`src/rtl/funct_reader_pkg.sv`:
```
// Shared definitions for the function-generator sample reader.
//   state_e       : reader FSM state encoding
//   DIV_WIDTH_DEF : default width of the sample-period divider
//   MIN_DIV_DEF   : default smallest legal sample period in clocks
package funct_reader_pkg;

    localparam int DIV_WIDTH_DEF = 16;
    localparam int MIN_DIV_DEF   = 4;

    typedef enum logic [2:0] {
        IDLE = 3'd0,
        WAIT = 3'd1,
        READ = 3'd2,
        LOAD = 3'd3,
        OUT  = 3'd4
    } state_e;

endpackage

```
`src/rtl/funct_reader_tick.sv`:
```
// Sample-period tick generator: a reload down-counter.
// Ports:
//   clk, rst : clock, synchronous active-high reset
//   load     : hold the counter at div_reg-1 (reader idle)
//   div_reg  : period in clocks (already clamped by the caller)
//   tick     : high for one clock every div_reg clocks while not loading
module funct_reader_tick
    import funct_reader_pkg::*;
#(
    parameter int DIV_WIDTH = DIV_WIDTH_DEF
) (
    input  logic                 clk,
    input  logic                 rst,
    input  logic                 load,
    input  logic [DIV_WIDTH-1:0] div_reg,
    output logic                 tick
);

    localparam logic [DIV_WIDTH-1:0] ZERO = {DIV_WIDTH{1'b0}};
    localparam logic [DIV_WIDTH-1:0] ONE  = {{(DIV_WIDTH-1){1'b0}}, 1'b1};

    logic [DIV_WIDTH-1:0] cnt_r;

    // The counter sitting at 0 in idle right after reset must not look like a tick.
    assign tick = (!load) && (cnt_r == ZERO);

    // Down-counter: reload on load or on reaching zero, else decrement.
    always_ff @(posedge clk) begin
        if (rst) begin
            cnt_r <= ZERO;
        end else if (load || (cnt_r == ZERO)) begin
            cnt_r <= div_reg - ONE;
        end else begin
            cnt_r <= cnt_r - ONE;
        end
    end

endmodule

```
`src/rtl/funct_sample_reader.sv`:
```
// Read-side consumer of the function-generator sample FIFO. Pops one sample
// per programmable period and presents it on a valid/ready stream.
// Optional feature macro: FUNCT_READER_CNT_EN (delivered-sample counter).
// Ports:
//   clk, rst         : clock, synchronous active-high reset
//   enh_i            : run enable (level)
//   div_i            : sample period, latched on IDLE->WAIT, clamped to MIN_DIV
//   clr_flags_i      : clear sticky flags (and sample counter)
//   fifo_empty_i     : FIFO empty flag
//   fifo_rd_en_o     : one-cycle FIFO pop strobe
//   fifo_data_i      : FIFO data, valid one clock after the pop
//   data_o, valid_o  : output sample stream, ready_i accepts
//   underrun_o       : sticky, tick with FIFO empty
//   late_o           : sticky, tick while previous sample still pending
//   sample_cnt_o     : handshake count (zero when the feature is off)
module funct_sample_reader
    import funct_reader_pkg::*;
#(
    parameter int DATA_WIDTH = 32,
    parameter int DIV_WIDTH  = DIV_WIDTH_DEF,
    parameter int MIN_DIV    = MIN_DIV_DEF
) (
    input  logic                  clk,
    input  logic                  rst,
    input  logic                  enh_i,
    input  logic [DIV_WIDTH-1:0]  div_i,
    input  logic                  clr_flags_i,
    input  logic                  fifo_empty_i,
    output logic                  fifo_rd_en_o,
    input  logic [DATA_WIDTH-1:0] fifo_data_i,
    output logic [DATA_WIDTH-1:0] data_o,
    output logic                  valid_o,
    input  logic                  ready_i,
    output logic                  underrun_o,
    output logic                  late_o,
    output logic [31:0]           sample_cnt_o
);

    localparam logic [DIV_WIDTH-1:0] MIN_DIV_L = DIV_WIDTH'(MIN_DIV);

    function automatic logic [DIV_WIDTH-1:0] clamp_div(input logic [DIV_WIDTH-1:0] d);
        return (d < MIN_DIV_L) ? MIN_DIV_L : d;
    endfunction

    state_e                state_r;
    logic [DIV_WIDTH-1:0]  div_reg_r;
    logic [DATA_WIDTH-1:0] data_r;
    logic                  valid_r;
    logic                  rd_en_r;
    logic                  underrun_r;
    logic                  late_r;

    logic                  idle_s;
    logic [DIV_WIDTH-1:0]  div_sel_s;
    logic                  tick_s;
    logic                  underrun_set_s;
    logic                  late_set_s;

    // In idle the counter preloads from the clamped div_i, so the first WAIT
    // period already uses the period being latched on the same edge.
    always_comb begin
        idle_s         = 1'b0;
        div_sel_s      = div_reg_r;
        underrun_set_s = 1'b0;
        late_set_s     = 1'b0;
        if (state_r == IDLE) begin
            idle_s    = 1'b1;
            div_sel_s = clamp_div(div_i);
        end else begin
            idle_s    = 1'b0;
            div_sel_s = div_reg_r;
        end
        // Disable wins over a tick in WAIT, so no underrun on that cycle.
        if ((state_r == WAIT) && enh_i && tick_s && fifo_empty_i) begin
            underrun_set_s = 1'b1;
        end else begin
            underrun_set_s = 1'b0;
        end
        if ((state_r == OUT) && tick_s) begin
            late_set_s = 1'b1;
        end else begin
            late_set_s = 1'b0;
        end
    end

    funct_reader_tick #(
        .DIV_WIDTH (DIV_WIDTH)
    ) u_tick (
        .clk     (clk),
        .rst     (rst),
        .load    (idle_s),
        .div_reg (div_sel_s),
        .tick    (tick_s)
    );

    // Reader FSM with registered stream outputs and sticky flags.
    always_ff @(posedge clk) begin
        if (rst) begin
            state_r    <= IDLE;
            div_reg_r  <= MIN_DIV_L;
            data_r     <= {DATA_WIDTH{1'b0}};
            valid_r    <= 1'b0;
            rd_en_r    <= 1'b0;
            underrun_r <= 1'b0;
            late_r     <= 1'b0;
        end else begin
            rd_en_r <= 1'b0;
            // A set event in the same cycle beats the clear request.
            underrun_r <= underrun_set_s ? 1'b1 : (clr_flags_i ? 1'b0 : underrun_r);
            late_r     <= late_set_s     ? 1'b1 : (clr_flags_i ? 1'b0 : late_r);
            case (state_r)
                IDLE: begin
                    if (enh_i) begin
                        state_r   <= WAIT;
                        div_reg_r <= clamp_div(div_i);
                    end else begin
                        state_r <= IDLE;
                    end
                end
                WAIT: begin
                    if (!enh_i) begin
                        state_r <= IDLE;
                    end else if (tick_s && !fifo_empty_i) begin
                        state_r <= READ;
                        rd_en_r <= 1'b1;
                    end else begin
                        state_r <= WAIT;
                    end
                end
                READ: begin
                    state_r <= LOAD;
                end
                LOAD: begin
                    data_r  <= fifo_data_i;
                    valid_r <= 1'b1;
                    state_r <= OUT;
                end
                OUT: begin
                    if (ready_i) begin
                        valid_r <= 1'b0;
                        state_r <= enh_i ? WAIT : IDLE;
                    end else begin
                        state_r <= OUT;
                    end
                end
                default: begin
                    valid_r <= 1'b0;
                    state_r <= IDLE;
                end
            endcase
        end
    end

    assign fifo_rd_en_o = rd_en_r;
    assign data_o       = data_r;
    assign valid_o      = valid_r;
    assign underrun_o   = underrun_r;
    assign late_o       = late_r;

`ifdef FUNCT_READER_CNT_EN
    logic [31:0] cnt_r;
    logic        hs_s;

    assign hs_s = valid_r && ready_i;

    // Handshake counter; an increment concurrent with a clear restarts at 1.
    always_ff @(posedge clk) begin
        if (rst) begin
            cnt_r <= 32'd0;
        end else if (hs_s) begin
            cnt_r <= clr_flags_i ? 32'd1 : (cnt_r + 32'd1);
        end else if (clr_flags_i) begin
            cnt_r <= 32'd0;
        end else begin
            cnt_r <= cnt_r;
        end
    end

    assign sample_cnt_o = cnt_r;
`else
    assign sample_cnt_o = 32'd0;
`endif

endmodule

```
`config.mk`:
```
export PLATFORM = asap7
export DESIGN_NAME = funct_sample_reader
export DESIGN_NICKNAME = d
export VERILOG_FILES = /design/src/rtl/funct_reader_pkg.sv /design/src/rtl/funct_reader_tick.sv /design/src/rtl/funct_sample_reader.sv
export SDC_FILE = /design/constraint.sdc
export NUM_CORES = 1
export LEC_CHECK = 0
export BUFFER_PORTS_ARGS = -buffer_cell BUFx2_ASAP7_75t_R
export CORE_MARGIN = 1.2
export CORE_UTILIZATION = 40
export CORNER = BC
export CTS_BUF_LIST = BUFx16f_ASAP7_75t_R
export CTS_CLUSTER_SIZE = 40
export DETAILED_ROUTE_END_ITERATION = 10
export PLACE_DENSITY = 0.76
export SLEW_MARGIN = 20
export SYNTH_ARGS = -nofsm -noshare
export SYNTH_HDL_FRONTEND = slang
export SYNTH_SLANG_ARGS = --single-unit
```
`constraint.sdc`:
```
# times in ps, capacitances in fF
create_clock -name clk -period 320 [get_ports clk]
set_input_delay 16 -clock clk [delete_from_list [all_inputs] [get_ports clk]]
set_output_delay 16 -clock clk [all_outputs]
set_load 1 [all_outputs]
```
`asap7_excerpts/config.mk`:
```
# Excerpt of asap7/config.mk
# A value set with ?= is a default, which the design's own settings replace.
export DONT_USE_CELLS          = *x1p*_ASAP7* *xp*_ASAP7*
export DONT_USE_CELLS          += SDF* ICG*
export IO_PLACER_H             ?= M4
export IO_PLACER_V             ?= M5
export PLACE_DENSITY ?= 0.60
export MIN_ROUTING_LAYER       ?= M2
export MIN_CLK_ROUTING_LAYER   ?= M4
export MAX_ROUTING_LAYER       ?= M7
```
`asap7_excerpts/tech.lef`:
```
# Excerpt of asap7/lef/asap7_tech_1x_201209.lef
LAYER M1
  TYPE ROUTING ;
  DIRECTION VERTICAL ;
  PITCH 0.036 ;
  WIDTH 0.018 ;
END M1
LAYER M2
  TYPE ROUTING ;
  DIRECTION HORIZONTAL ;
  WIDTH 0.018 ;
  PITCH 0.045 0.036 ;
END M2
LAYER M3
  TYPE ROUTING ;
  DIRECTION VERTICAL ;
  PITCH 0.036 ;
  WIDTH 0.018 ;
END M3
LAYER M4
  TYPE ROUTING ;
  DIRECTION HORIZONTAL ;
  PITCH 0.048 ;
  WIDTH 0.024 ;
END M4
LAYER M5
  TYPE ROUTING ;
  DIRECTION VERTICAL ;
  PITCH 0.048 ;
  WIDTH 0.024 ;
END M5
LAYER M6
  TYPE ROUTING ;
  DIRECTION HORIZONTAL ;
  PITCH 0.064 ;
  WIDTH 0.032 ;
END M6
LAYER M7
  TYPE ROUTING ;
  DIRECTION VERTICAL ;
  PITCH 0.064 ;
  WIDTH 0.032 ;
  TYPE ROUTING ;
  DIRECTION VERTICAL ;
END M7
# Excerpt of asap7/lef/asap7sc7p5t_28_R_1x_220121a.lef
SITE asap7sc7p5t
  CLASS CORE ;
  SIZE 0.054 BY 0.270 ;
END asap7sc7p5t
```
`asap7_excerpts/setRC.tcl`:
```
# Excerpt of asap7/setRC.tcl
# Resistance in kohm and capacitance in fF, per um of wire. Final timing uses extracted values instead.
set_layer_rc -layer M2 -resistance 4.62311E-02 -capacitance 1.84542E-01
set_layer_rc -layer M3 -resistance 3.63251E-02 -capacitance 1.53955E-01
set_layer_rc -layer M4 -resistance 2.03083E-02 -capacitance 1.89434E-01
set_layer_rc -layer M5 -resistance 1.93005E-02 -capacitance 1.71593E-01
set_layer_rc -layer M6 -resistance 1.18619E-02 -capacitance 1.76146E-01
set_layer_rc -layer M7 -resistance 1.25311E-02 -capacitance 1.47030E-01
set_wire_rc -signal -resistance 3.23151E-02 -capacitance 1.73323E-01
set_wire_rc -clock -resistance 5.13971E-02 -capacitance 1.44549E-01
```
`asap7_excerpts/cells.lib`:
```
/* An excerpt, not the whole library; the values are those that the flow read. It holds, for a
   selection of cell families, the type with the most total area after synthesis of the first run.
   Some cells of the worst setup path after layout of the first run are included. Some of that
   path's arcs have their delay table, in full. Of an arc's conditions, only those that set its
   delay on the path are kept. Units and nominal conditions, the same in each file, are given once.
   Other cells, attributes and tables are omitted. */
/* asap7/lib/NLDM/asap7sc7p5t_AO_RVT_FF_nldm_211120.lib.gz */
library (asap7sc7p5t_AO_RVT_FF_nldm_211120) {
  delay_model : table_lookup;
  capacitive_load_unit (1,ff);
  leakage_power_unit : "1pW";
  time_unit : "1ps";
  voltage_unit : "1V";
  nom_temperature : 0;
  nom_voltage : 0.77;
  operating_conditions (PVT_0P77V_0C) {
    process : 1;
    temperature : 0;
    voltage : 0.77;
  }
  lu_table_template (delay_template_7x7_x1) {
    variable_1 : input_net_transition;
    variable_2 : total_output_net_capacitance;
  }
  cell (AO221x1_ASAP7_75t_R) {
    area : 0.1458;
    pin (Y) {
      direction : output;
      function : "(A1 * A2) + (B1 * B2) + (C)";
      max_capacitance : 46.08;
      timing () {
        related_pin : "C";
        timing_sense : positive_unate;
        timing_type : combinational;
        when : "(A1 * !A2 * !B1 * !B2)";
        cell_rise (delay_template_7x7_x1) {
          index_1 ("5, 10, 20, 40, 80, 160, 320");
          index_2 ("0.72, 1.44, 2.88, 5.76, 11.52, 23.04, 46.08");
          values ( \
            "13.4807, 15.7211, 19.7444, 27.4206, 42.5689, 72.7625, 133.066", \
            "15.1117, 17.3482, 21.3707, 29.0675, 44.1842, 74.401, 134.704", \
            "17.8943, 20.1265, 24.1616, 31.8582, 47.0046, 77.2128, 137.52", \
            "21.8654, 24.1632, 28.2528, 36.0039, 51.1448, 81.3528, 141.668", \
            "27.0919, 29.5094, 33.659, 41.4184, 56.6382, 86.8842, 147.215", \
            "33.73, 36.3483, 40.6917, 48.4312, 63.6048, 93.8714, 154.247", \
            "41.6837, 44.7089, 49.4187, 57.4, 72.5969, 102.829, 163.633" \
          );
        }
      }
    }
    pin (A1) {
      direction : input;
      capacitance : 0.524398;
    }
    pin (A2) {
      direction : input;
      capacitance : 0.490212;
    }
    pin (B1) {
      direction : input;
      capacitance : 0.570435;
    }
    pin (B2) {
      direction : input;
      capacitance : 0.537586;
    }
    pin (C) {
      direction : input;
      capacitance : 0.534412;
    }
  }
}
/* asap7/lib/NLDM/asap7sc7p5t_INVBUF_RVT_FF_nldm_220122.lib.gz */
library (asap7sc7p5t_INVBUF_RVT_FF_nldm_211120) {
  cell (BUFx2_ASAP7_75t_R) {
    area : 0.0729;
    leakage_power () {
      value : 86.9786;
    }
    pin (Y) {
      direction : output;
      function : "A";
      max_capacitance : 92.16;
    }
    pin (A) {
      direction : input;
      capacitance : 0.577042;
    }
  }
}
/* asap7/lib/NLDM/asap7sc7p5t_OA_RVT_FF_nldm_211120.lib.gz */
library (asap7sc7p5t_OA_RVT_FF_nldm_211120) {
  cell (OA211x2_ASAP7_75t_R) {
    area : 0.11664;
    leakage_power () {
      value : 109.87;
    }
    pin (Y) {
      direction : output;
      function : "(A1 * B * C) + (A2 * B * C)";
      max_capacitance : 92.16;
    }
    pin (A1) {
      direction : input;
      capacitance : 0.541166;
    }
    pin (A2) {
      direction : input;
      capacitance : 0.570419;
    }
    pin (B) {
      direction : input;
      capacitance : 0.437017;
    }
    pin (C) {
      direction : input;
      capacitance : 0.447261;
    }
  }
}
/* asap7/lib/NLDM/asap7sc7p5t_SIMPLE_RVT_FF_nldm_211120.lib.gz */
library (asap7sc7p5t_SIMPLE_RVT_FF_nldm_250407) {
  lu_table_template (delay_template_7x7) {
    variable_1 : input_net_transition;
    variable_2 : total_output_net_capacitance;
  }
  cell (AND2x2_ASAP7_75t_R) {
    area : 0.08748;
    pin (Y) {
      direction : output;
      function : "(A * B)";
      max_capacitance : 92.16;
      timing () {
        related_pin : "B";
        timing_sense : positive_unate;
        timing_type : combinational;
        cell_fall (delay_template_7x7) {
          index_1 ("5, 10, 20, 40, 80, 160, 320");
          index_2 ("1.44, 2.88, 5.76, 11.52, 23.04, 46.08, 92.16");
          values ( \
            "13.9294, 16.1726, 19.993, 26.9498, 40.448, 67.2566, 120.767", \
            "15.5715, 17.8149, 21.6388, 28.6146, 42.1023, 68.8939, 122.448", \
            "18.7696, 20.9977, 24.8384, 31.8057, 45.2973, 72.1149, 125.675", \
            "23.5796, 25.9486, 29.8863, 36.932, 50.426, 77.243, 130.764", \
            "30.38, 32.9329, 37.0757, 44.2087, 57.7727, 84.57, 138.107", \
            "40.1348, 43.0062, 47.404, 54.7516, 68.3536, 95.1079, 148.678", \
            "54.5025, 57.6843, 62.6229, 70.5026, 84.3015, 110.899, 164.382" \
          );
        }
      }
    }
    pin (A) {
      direction : input;
      capacitance : 0.565527;
    }
    pin (B) {
      direction : input;
      capacitance : 0.577011;
    }
  }
  cell (NAND2x1_ASAP7_75t_R) {
    area : 0.08748;
    cell_leakage_power : 73.0228;
    leakage_power () {
      value : 73.0228;
    }
    pin (Y) {
      direction : output;
      function : "(!A) + (!B)";
      max_capacitance : 46.08;
      timing () {
        related_pin : "B";
        timing_sense : negative_unate;
        timing_type : combinational;
        cell_rise (delay_template_7x7) {
          index_1 ("5, 10, 20, 40, 80, 160, 320");
          index_2 ("0.72, 1.44, 2.88, 5.76, 11.52, 23.04, 46.08");
          values ( \
            "6.22961, 8.31209, 12.2772, 19.9626, 35.14, 65.3641, 125.764", \
            "7.80387, 9.91639, 13.8902, 21.6295, 36.8554, 67.1283, 127.512", \
            "10.0462, 12.84, 17.2648, 25.0184, 40.2995, 70.6058, 131.058", \
            "13.3297, 16.99, 22.7989, 31.8865, 47.2529, 77.6117, 138.115", \
            "18.2496, 23.0692, 30.6842, 42.7136, 61.0688, 91.7357, 152.261", \
            "25.8527, 32.0535, 42.1948, 58.0262, 82.2779, 119.461, 180.477", \
            "38.1517, 46.3585, 59.5284, 80.5217, 112.785, 161.697, 236.168" \
          );
        }
      }
    }
    pin (A) {
      direction : input;
      capacitance : 1.07898;
    }
    pin (B) {
      direction : input;
      capacitance : 1.08055;
    }
  }
}
/* asap7/lib/NLDM/asap7sc7p5t_SEQ_RVT_FF_nldm_220123.lib */
library (asap7sc7p5t_SEQ_RVT_FF_nldm_220123) {
  cell (DFFHQNx1_ASAP7_75t_R) {
    area : 0.2916;
    leakage_power () {
      value : 150.698;
    }
    pin (QN) {
      direction : output;
      function : "IQN";
      max_capacitance : 46.08;
    }
    pin (CLK) {
      direction : input;
      capacitance : 0.52201;
    }
    pin (D) {
      direction : input;
      capacitance : 0.62135;
    }
    ff (IQN,IQNN) {
      clocked_on : "CLK";
      next_state : "!D";
    }
  }
}
```
==> The excerpt's cells in the synthesized netlist of the first run <==
{ "synth_cells_by_type": {"columns": ["cell", "n", "total_area_um2"], "rows": [
  ["DFFHQNx1", 71, 20.704],
  ["OA211x2", 49, 5.715],
  ["NAND2x1", 57, 4.986],
  ["BUFx2", 51, 3.718],
  ["AND2x2", 30, 2.624],
  ["AO221x1", 7, 1.021],
  ["other types (27)", 167, 14.901],
  ["total", 432, 53.669]
]} }

==> Slew, load and delay along the final worst setup path of the first run <==
Loads are pin plus wire capacitance. Wire resistance can move a delay away from a plain table lookup.
{ "layout_path_start": {"path_type": "register -> register", "launch_clk_at_ps": 37.2} }
{ "layout_arcs": {"columns": ["cell", "pins", "edge_in_out", "wire_delay_in_ps", "input_slew_ps", "fanout", "output_load_fF", "cell_delay_ps"], "rows": [
  ["DFFHQNx1", "CLK -> QN", "rise -> fall", 0.0, 8.5, 7, 5.43, 50.2],
  ["AND2x2", "B -> Y", "fall -> fall", 0.6, 38.2, 2, 1.80, 23.7],
  ["NAND2x1", "B -> Y", "fall -> rise", 0.1, 9.1, 8, 6.32, 22.2],
  ["BUFx6f", "A -> Y", "rise -> rise", 1.3, 49.6, 22, 15.86, 25.1],
  ["AND4x1", "B -> Y", "rise -> rise", 2.5, 23.2, 1, 0.79, 24.0],
  ["AO221x1", "C -> Y", "rise -> rise", 0.1, 10.8, 5, 3.87, 24.2],
  ["AND4x2", "B -> Y", "rise -> rise", 0.1, 28.9, 2, 2.08, 31.1],
  ["AND3x1", "B -> Y", "rise -> rise", 0.2, 14.2, 8, 8.55, 40.3],
  ["AO21x1", "A2 -> Y", "rise -> rise", 1.3, 56.9, 1, 0.71, 20.1],
  ["AND3x2", "C -> Y", "rise -> rise", 0.0, 8.6, 1, 0.68, 19.8]
]} }
{ "layout_path_end": {"arrival_ps": 324.0, "required_ps": 346.9, "slack_ps": 22.9} }

==> reports/qor.yml, run 1 <==
numCtsBuffers: 9
critPathLaunchType: "flop"
worst_path_max_delay_cell: "DFFHQNx1"
tritoncts: "built"
final_util: 0.519
track_usage: 0.0742
rsz0062_at_grt: "false"
cp_max_fo: 22
yosysSeqAreaShare: 0.386
finalSetupViolCount: 0
yosysWarnings: 1
min_period_ps: 297
initial_core_util: 0.411
drc_errors: 0
grt_max_degree: 39
fp.coreArea_sq_um: 130
fin_tns_setup_ps: 0
crit_arrival_ps: 324
io_pins: 122
synth_ff_type: "DFFHQNx1"
design_area_sq_um: 67.7
worstPathCellList: "AND2x2 > NAND2x1 > BUFx6f > AND4x1 > AO221x1 > AND4x2 > AND3x1 > AO21x1 > AND3x2"
worst_hold_path_type: "input pin to flop"
first_global_vias: 3809
rows: 42
fmax_mhz: 3370
hold_start: "div_i[12]"
postCtsSetupRepairBufs: 0
end_kind: "flop"
critPathKind: "flop to flop"
insertion_delay_ps: 38
status: "complete, no violations"
cts_root_buf: "BUFx16f"
finalCritPeriodShare: 0.929
synthDistinctLibCells: 33
reg2reg_from: "state_r[1]"
syn_area_sq_um: 53.7
path_buf_inv: 1
syn_avg_cell_area_sq_um: 0.124
relSlewSlack: 0.608
routedWlPerCell_microns: 1.84
diodes: 0
drv_cap: 0
syn_to_final_growth_pct: 26.2
antenna_left: 0
clk_pin_slew_ps: 10
grt_overflow_total: 0
cts.sinks: 71
clk_path_buf_depth: 2
postRouteWirelength_microns: 1180
multi_input_area_sq_um: 25.7
layout-drive-gt1-share: 0.466
die_area_sq_um: 196
vdd_drop_max_mv: 6.59
drt_iter0_drc: 99
synth_seq_cells: 71
path_delay_family: "simple AND/OR/NAND/NOR gates"
clock_skew_ps: 3.86
power.density_mw_per_mm2: 15300
place_area_sq_um: 60.3
routed_via_density: 6.48
p_leak_nw: 42.1
first_pass_iters: 4
nFillCells: 588
routed-via-count: 4172
hold_viol: 0
totalPowerFinal_mw: 1.04
slew_violations: 0
die_w_microns: 14.0
dieHeight_microns: 14.0
gp_congestion: 0.546
grt_pass1_wl_microns: 1860
synthesis.instances: 432
h-tree-depth: 3
startpoint: "state_r[1]"
cpPeakStageDelay_ps: 50
fin_nets: 609
crit_required_ps: 347
seq_area_sq_um: 20.7
worst_pin_slew_ps: 125
async_reset_ff_frac: 0
cts_resized: 0
port_buffers: 89
dp_hpwl_microns: 850
[report_power, final]
part / total, mW / internal [mW] / switching, mW
logic: 0.137 / 0.0704 / 0.0670
clock network: 0.535 / 0.371 / 0.164
registers: 0.364 / 0.355 / 0.00957
total: 1.04 / 0.796 / 0.240
[sequential cells by signal, indices dropped and copies added (netlist names)]
register / count
late_o: 1
fifo_rd_en_o: 1
data_o: 32
u_tick.cnt_r: 16
valid_o: 1
div_reg_r: 16
state_r: 3
underrun_o: 1
[placed cells by master (no fill, tap or decap), drive strengths merged, types with 2 or more instances in the layout]
cell type  instances
BUF              154
DFFHQN            71
INV               59
NAND2             57
OA211             49
TIELO             32
AND2              30
AND4              19
AND3              13
OA21               9
AO21               9
AO221              9
NOR2               7
AOI21              6
OR3                6
AOI221             5
OR4                5
XNOR2              4
OR2                3
AOI211             3
AO32               3
OAI21              2
[routing by layer]
metal | track usage | up-vias | routed length, microns
M4 | 0.0311 | 50 | 136
M7 | 0 | - | 0
M6 | 0 | 0 | 0
M2 | 0.179 | 2177 | 498
M3 | 0.132 | 295 | 509
M5 | 0.0219 | 0 | 38
M1 | - | 1650 | -
[path summary, 6_finish.rpt]
kind,endpoint,cells after the start,slack (ps)
setup / recovery,u_tick.cnt_r[14],9,23
hold / removal,div_reg_r[12],2,2
hold reg to reg,div_reg_r[0],1,40
setup reg to reg,u_tick.cnt_r[14],9,23
[cells in the mapped netlist, types with 5 or more instances]
library cell | n | area share
OA211x2 | 49 | 0.11
BUFx3 | 5 | 0.0081
OA21x2 | 9 | 0.017
AO221x1 | 7 | 0.019
BUFx2 | 51 | 0.069
NOR2x1 | 7 | 0.011
AND3x1 | 12 | 0.020
AND4x1 | 16 | 0.030
AND2x2 | 30 | 0.049
AO21x1 | 9 | 0.015
AOI21x1 | 6 | 0.013
NAND2x1 | 57 | 0.093
AOI221x1 | 5 | 0.019
INVx1 | 56 | 0.046
OR3x1 | 6 | 0.0098
DFFHQNx1 | 71 | 0.39
[area by class of cell]
class,instances,share of cell area
Clock buffer,13,0.0616
Clock inverter,3,0.00345
Inverter,56,0.0362
Multi-Input combinational cell,244,0.380
Sequential cell,71,0.306
Tap cell,84,0.0362
Tie cell,32,0.0207
Timing Repair Buffer,141,0.156
[what timing repair did]
action,4_1_cts,5_1_grt
hold buffers,33,8
hold endpoints to repair,36,8
setup endpoints to repair,0,0
[logic make-up after synthesis]
| kind of cell | count (synthesis) | synth area share |
|---|---|---|
| other | 1 | 0.000815 |
| AOI/OAI and AO/OA | 96 | 0.220 |
| and+or+nand+nor | 143 | 0.244 |
| xor gates and xnor gates | 5 | 0.0152 |
| DFF | 71 | 0.386 |
| buffers and inverters | 116 | 0.134 |
[through the flow]
stage / setup WS, ps / instances / hold slack [ps]
3_3_place_gp: 30.1 / 587 / 35.6
2_1_floorplan: 51.2 / 463 / 20.1
3_5_place_dp: 23.2 / 587 / 36.2
6_report: 22.9 / 644 / 1.62
5_1_grt: 17.4 / 644 / 0.107
4_1_cts: 24.7 / 636 / 0.0126
Power figures use the tool's default switching activity.
==> run 2, diff against run 1 <==
Settings changed: PLACE_DENSITY 0.76 to 0.78.
Clock period 320 ps to 240 ps, I/O delays scaled along.
==> run 2 against run 1 <==
Compared with the run above:
- the flow now finishes with violations (negative setup slack)
- largest power group unchanged
- via count is 8.3% higher
- critical path type unchanged
- die area stayed put
- sequential share of layout area is 3.0 points lower
- global-route usage is 0.62 points higher
- clock power is 27% higher
- combinational power is 88% higher
- hold slack better by 2.7 ps
- first-iteration DRC count is 37% lower
- wire length is 11% higher
- core utilization is 5.7 points higher
- worst setup slack worse by 31 ps
- register-to-register slack worse by 31 ps
==> reports/qor.yml, run 2 (synthesis gave the netlist of run 1 again) <==
rows: 42  # unchanged
diodes: 0  # unchanged
clock_skew_ps: 2.74  # -1.12 ps
cts_root_buf: "BUFx16f"
reg2reg_from: "u_tick.cnt_r[2]"
io_pins: 122  # unchanged
critPathKind: "flop to flop"
grt_overflow_total: 0  # unchanged
setup_slack_ps: -8.44  # -31.3 ps
drc_errors: 0  # unchanged
wl_m4_microns: 163  # +20%
crit_arrival_ps: 275  # -49 ps
grt_pass1_wl_microns: 2040  # +9.3%
worst_pin_slew_ps: 58.4  # -67.0 ps
combPwrFrac: 0.181  # +0.048
drv_cap: 0  # unchanged
antenna_left: 0  # unchanged
largest_reg_flops: 32  # unchanged
crit_required_ps: 266  # -81 ps
first_global_vias: 4277  # +12%
routedWlPerCell_microns: 1.83  # -0.10%
vdd_drop_max_mv: 8.08  # +23%
fin_tns_setup_ps: -47.1  # -47.1 ps
p_leak_nw: 50.3  # +19%
end_kind: "flop"
p_sw_frac: 0.238  # +0.00639
die_w_microns: 14.0  # unchanged
cp_max_fo: 5  # -77%
wl_m3_microns: 608  # +19%
finalSetupViolCount: 9  # +9
hold_start: "fifo_empty_i"
fp.coreArea_sq_um: 130  # unchanged
fin_nets: 680  # +12%
rsz0062_at_grt: "true"
first_pass_iters: 3  # -1
layout-drive-gt1-share: 0.540  # +0.0743
final_common_cell: "BUFx2"
syn_to_final_growth_pct: 40.1
pre_cts_slack_ps: -16.0  # -39.2 ps
mostFrequentLayoutCells: "BUFx2 (125), DFFHQNx1 (69), BUFx3 (68)"
hold_viol: 0  # unchanged
insertion_delay_ps: 37  # about the same
reg2regPathDepth: 9  # unchanged
h-tree-depth: 3  # unchanged
postRouteWirelength_microns: 1310  # +11%
routed-via-count: 4517  # +8.3%
final_util: 0.576  # +0.0573
drt_iter0_drc: 62  # -37%
p_int_mw: 1.08  # +36%
power_frac_clock: 0.477  # -0.039
tritoncts: "built"
seqPwrFrac: 0.342  # -0.009
finalCritPeriodShare: 1.04  # +0.107
worst_hold_path.endpoint: "fifo_rd_en_o"
power.density_mw_per_mm2: 18900  # +23%
p_sw_mw: 0.338  # +41%
track_usage: 0.0803  # +0.00618
critPathLaunchType: "flop"
clk_path_buf_depth: 2  # unchanged
gp_congestion: 0.557  # +2.1%
numCtsBuffers: 9  # unchanged
routed_via_density: 6.32  # -2.5%
dieHeight_microns: 14.0  # unchanged
violations: "negative setup slack"
grt_max_degree: 34  # -13%
totalPowerFinal_mw: 1.42  # +37%
initial_core_util: 0.411  # unchanged
port_buffers: 89  # unchanged
min_period_ps: 248  # -48.7 ps
clk_pin_slew_ps: 9  # about the same
worst_hold_path_type: "input pin to flop"
dp_hpwl_microns: 910  # +7.0%
die_area_sq_um: 196  # unchanged
cts.sinks: 71  # unchanged
status: "finished with violations"
wl_m2_microns: 506  # +1.6%
r2r_end: "u_tick.cnt_r[15]"
slew_violations: 0  # unchanged
fmax_mhz: 4030  # +20%
relSlewSlack: 0.818  # +0.209
worstHoldPathCells: 4  # +2
r2r_slack_ps: -8  # -31 ps
[run 2: changes by cell type in the layout (fill, tap and decap cells not counted), moves of 2 or more]
| cell | before | now |
|---|---|---|
| AND2x2 | 30 | 27 |
| AND2x4 | 0 | 5 |
| AND3x1 | 12 | 10 |
| AND4x1 | 16 | 13 |
| AND4x2 | 3 | 6 |
| BUFx2 | 130 | 125 |
| BUFx3 | 9 | 68 |
| BUFx6f | 2 | 15 |
| DFFHQNx1 | 71 | 69 |
| DFFHQNx2 | 0 | 2 |
| NAND2x2 | 0 | 2 |
[run 2: through the flow]
stage,std cells,instance area [sq um],hold WS (ps)
after floorplan,463,55.3,16.1
after global placement,641,65.6,31.8
after detailed placement,641,65.6,31.7
after CTS,704,73.8,4.12
after global routing,715,75.2,3.75
final,715,75.2,4.33
[run 2: power groups by stage]
| stage | Clock [mW] | Combinational, mW | Sequential, mW |
|---|---|---|---|
| 3_5_place_dp | 0 | 0.205 | 0.495 |
| 5_1_grt | 0.697 | 0.266 | 0.485 |
| 6_report | 0.678 | 0.257 | 0.485 |
| 2_1_floorplan | 0 | 0.149 | 0.494 |
| 4_1_cts | 0.684 | 0.236 | 0.485 |
| 3_3_place_gp | 0 | 0.203 | 0.495 |
[run 2: worst max path at each step]
stage,endpoint,from,depth (start not counted),slack [ps]
3_5_place_dp,u_tick.cnt_r[15],u_tick.cnt_r[4],9,-16
5_1_grt,u_tick.cnt_r[15],u_tick.cnt_r[2],9,-13
3_3_place_gp,u_tick.cnt_r[15],u_tick.cnt_r[4],9,-14
4_1_cts,u_tick.cnt_r[15],u_tick.cnt_r[2],10,-7
6_report,u_tick.cnt_r[15],u_tick.cnt_r[2],9,-8
2_1_floorplan,u_tick.cnt_r[14],state_r[1],11,-19
[run 2: metal layers]
metal	GRT usage	part of all wire
M2	0.186	0.39
M3	0.155	0.46
M4	0.0279	0.12
M5	0.0219	0.025
M6	0	0
M7	0	0
[run 2: cell type report]
type                            count  area, sq um
Fill cell                         588         55.2
Clock buffer                       12         3.85
Tap cell                           84         2.45
Tie cell                           32         1.40
Clock inverter                      4        0.335
Multi-Input combinational cell    247         26.6
Sequential cell                    71         20.7
Inverter                           56         2.45
Timing Repair Buffer              209         17.4
[run 2: critical path, cell delays in order (launching register included)]
cell and delay (ps):
DFFHQNx1 39, AND4x2 32, AND2x4 18, BUFx6f 14
AND4x1 23, AOI221x1 18, OR2x2 26, OR5x1 37
OAI21x1 11, AND3x1 19
[run 2: timing repair]
action | CTS | global route
hold buffers | 36 | 0
cloned | 2 | 1
setup buffers | 9 | 10
endpoints found under the setup margin | 9 | 8
pin swaps | 17 | 21
gates resized for setup | 11 | 12
hold endpoints to repair | 40 | 0
==> run 3, diff against run 2 <==
--- a/config.mk
+++ b/config.mk
@@ -7,11 +7,11 @@
 export LEC_CHECK = 0
 export BUFFER_PORTS_ARGS = -buffer_cell BUFx2_ASAP7_75t_R
-export CORE_MARGIN = 1.2
-export CORE_UTILIZATION = 40
+export CORE_MARGIN = 1.5
+export CORE_UTILIZATION = 48
 export CORNER = BC
 export CTS_BUF_LIST = BUFx16f_ASAP7_75t_R
 export CTS_CLUSTER_SIZE = 40
 export DETAILED_ROUTE_END_ITERATION = 10
-export PLACE_DENSITY = 0.78
+export PLACE_DENSITY = 0.89
 export SLEW_MARGIN = 20
 export SYNTH_ARGS = -nofsm -noshare
==> constraint.sdc (replaced) <==
# times in ps, capacitances in fF
create_clock -name clk -period 240 [get_ports clk]
set_input_delay 48 -clock clk [delete_from_list [all_inputs] [get_ports clk]]
set_output_delay 48 -clock clk [all_outputs]
set_load 1 [all_outputs]
==> run 3 against run 2 <==
Compared with the run above:
- the flow still finishes with violations (negative setup slack)
- cell area shrank 4.3%
- clock power shrank 14%
- global-route usage grew 0.20 points
- core utilization grew 9.0 points
- sequential power is essentially flat
- die area shrank 5.8%
- critical path depth is the same
- total power shrank 7.3%
- via count shrank 3.1%
- wire length shrank 3.6%
- combinational power shrank 3%
- highest routed layer unchanged
==> reports/qor.yml, run 3 (synthesis gave the netlist of run 1 again) <==
tritoncts: "built"
grt_pass1_wl_microns: 1950  # -4.1%
cp_max_fo: 5  # unchanged
first_pass_iters: 4  # +1
crit_required_ps: 266  # about the same
drc_errors: 0  # unchanged
worst_hold_path.endpoint: "fifo_rd_en_o"
vdd_drop_max_mv: 8.99  # +11%
routedWlPerCell_microns: 1.88  # +2.4%
r2r_end: "u_tick.cnt_r[15]"
gp_congestion: 0.561  # +0.63%
clk_pin_slew_ps: 9  # about the same
design_area_sq_um: 72.0  # -4.3%
die_w_microns: 13.6  # -2.9%
fmax_mhz: 3980  # -1.1%
place_area_sq_um: 65.3  # -0.42%
end_kind: "flop"
h-tree-depth: 3  # unchanged
hold_viol: 0  # unchanged
final_util: 0.666  # +0.0898
track_usage: 0.0824  # +0.00200
critPathLaunchType: "flop"
min_period_ps: 251  # +2.72 ps
fin_nets: 646  # -5.0%
port_buffers: 89  # unchanged
grt_max_degree: 33  # -2.9%
setup_slack_ps: -11.2  # -2.72 ps
postRouteWirelength_microns: 1260  # -3.6%
diodes: 0  # unchanged
first_global_vias: 4103  # -4.1%
routed-via-count: 4376  # -3.1%
final_common_cell: "BUFx2"
reg2regPathDepth: 9  # unchanged
cts_hold_buf: 0  # -100%
antenna_left: 0  # unchanged
initial_core_util: 0.497  # +0.0853
slew_violations: 0  # unchanged
finalSetupViolCount: 10  # +1
cts_root_buf: "BUFx16f"
cts.sinks: 71  # unchanged
io_pins: 122  # unchanged
insertion_delay_ps: 37  # about the same
clk_path_buf_depth: 2  # unchanged
syn_to_final_growth_pct: 34.1
drt_iter0_drc: 142  # +130%
multi_input_area_sq_um: 26.9  # +0.93%
p_leak_nw: 48.3  # -4.0%
numCtsBuffers: 9  # unchanged
r2r_slack_ps: -11  # -3 ps
die_area_sq_um: 184  # -5.8%
status: "finished with violations"
critPathKind: "flop to flop"
power.density_mw_per_mm2: 18300  # -3.2%
worst_hold_path_type: "input pin to flop"
fin_tns_setup_ps: -45.1  # +2.08 ps
finalCritPeriodShare: 1.05  # +0.0113
layout-drive-gt1-share: 0.514  # -0.0262
largest_reg_flops: 32  # unchanged
totalPowerFinal_mw: 1.32  # -7.3%
relSlewSlack: 0.806  # -0.0112
mostFrequentLayoutCells: "BUFx2 (89), BUFx3 (74), DFFHQNx1 (71)"
fp.coreArea_sq_um: 108  # -17%
clock_skew_ps: 2.95  # +0.208 ps
drv_cap: 0  # unchanged
violations: "negative setup slack"
hold_slack_ps: 30.1  # +25.8 ps
grt_overflow_total: 0  # unchanged
worst_pin_slew_ps: 61.9  # +3.57 ps
worstHoldPathCells: 3  # -1
rows: 38  # -9.5%
dp_hpwl_microns: 921  # +1.2%
routed_via_density: 6.50  # +2.9%
hold_start: "fifo_empty_i"
dieHeight_microns: 13.6  # -2.9%
reg2reg_from: "u_tick.cnt_r[4]"
nFillCells: 523  # -11%
rsz0062_at_grt: "true"
crit_arrival_ps: 277  # +2 ps
seq_area_sq_um: 20.7  # -0.14%
run 3: cell types whose count changed in the layout (fill, tap and decap cells not counted), moves of 2 or more:
| cell | delta |
|---|---|
| INVx1 | +2 |
| NAND2x2 | +3 |
| INVx2 | +2 |
| NAND2x1 | -4 |
| DFFHQNx2 | -2 |
| BUFx2 | -36 |
| BUFx6f | -3 |
| BUFx16f | -2 |
| BUFx3 | +6 |
| DFFHQNx1 | +2 |
run 3: worst max-delay path by stage:
stage	start	endpoint	slack (ps)
floorplan	div_i[2]	u_tick.cnt_r[14]	-33
global placement	div_i[2]	u_tick.cnt_r[14]	-40
detailed placement	div_i[2]	u_tick.cnt_r[14]	-45
CTS	u_tick.cnt_r[11]	u_tick.cnt_r[7]	-8
global route	u_tick.cnt_r[7]	u_tick.cnt_r[15]	-19
finish	u_tick.cnt_r[4]	u_tick.cnt_r[15]	-11
run 3: cell type report:
class | count | area share
clock buffer | 10 | 0.0446
sequential | 71 | 0.288
multi-input combinational | 246 | 0.373
clock inverter | 6 | 0.00446
inverter | 56 | 0.0340
timing repair buffer | 176 | 0.206
tie | 32 | 0.0194
tap | 76 | 0.0308
run 3: power breakdown:
group          internal (mW)  switching (mW)
Sequential             0.473          0.0117
Combinational          0.140           0.109
Clock                  0.384           0.198
run 3: layer usage:
| metal | vias to the layer above | GRT usage | routed length (microns) |
|---|---|---|---|
| M7 | - | 0 | 0 |
| M6 | 0 | 0 | 0 |
| M5 | 0 | 0.0306 | 55 |
| M4 | 54 | 0.0268 | 185 |
| M3 | 352 | 0.157 | 562 |
| M2 | 2244 | 0.189 | 461 |
| M1 | 1726 | - | - |
run 3: timing repair:
| action | CTS | global route |
|---|---|---|
| setup buffers | 9 | 11 |
| endpoints found under the setup margin | 10 | 12 |
| pin swaps | 8 | 23 |
| endpoints found under the hold margin | 0 | 0 |
| cloned | 2 | 0 |
| resized for setup | 16 | 13 |
run 3: critical path: stages, from the launching register on:
cell	delay (ps)
DFFHQNx1	39
AND4x2	31
AND2x4	20
BUFx6f	15
AND4x1	23
AOI221x1	17
OR2x2	24
OR5x1	39
OAI21x1	12
AND3x1	19
run 3: stage by stage:
stage                     cells  setup WS [ps]
final                       673          -11.2
after global routing        673          -18.8
after CTS                   662          -8.08
after detailed placement    635          -44.9
after global placement      635          -40.5
after floorplan             463          -33.2
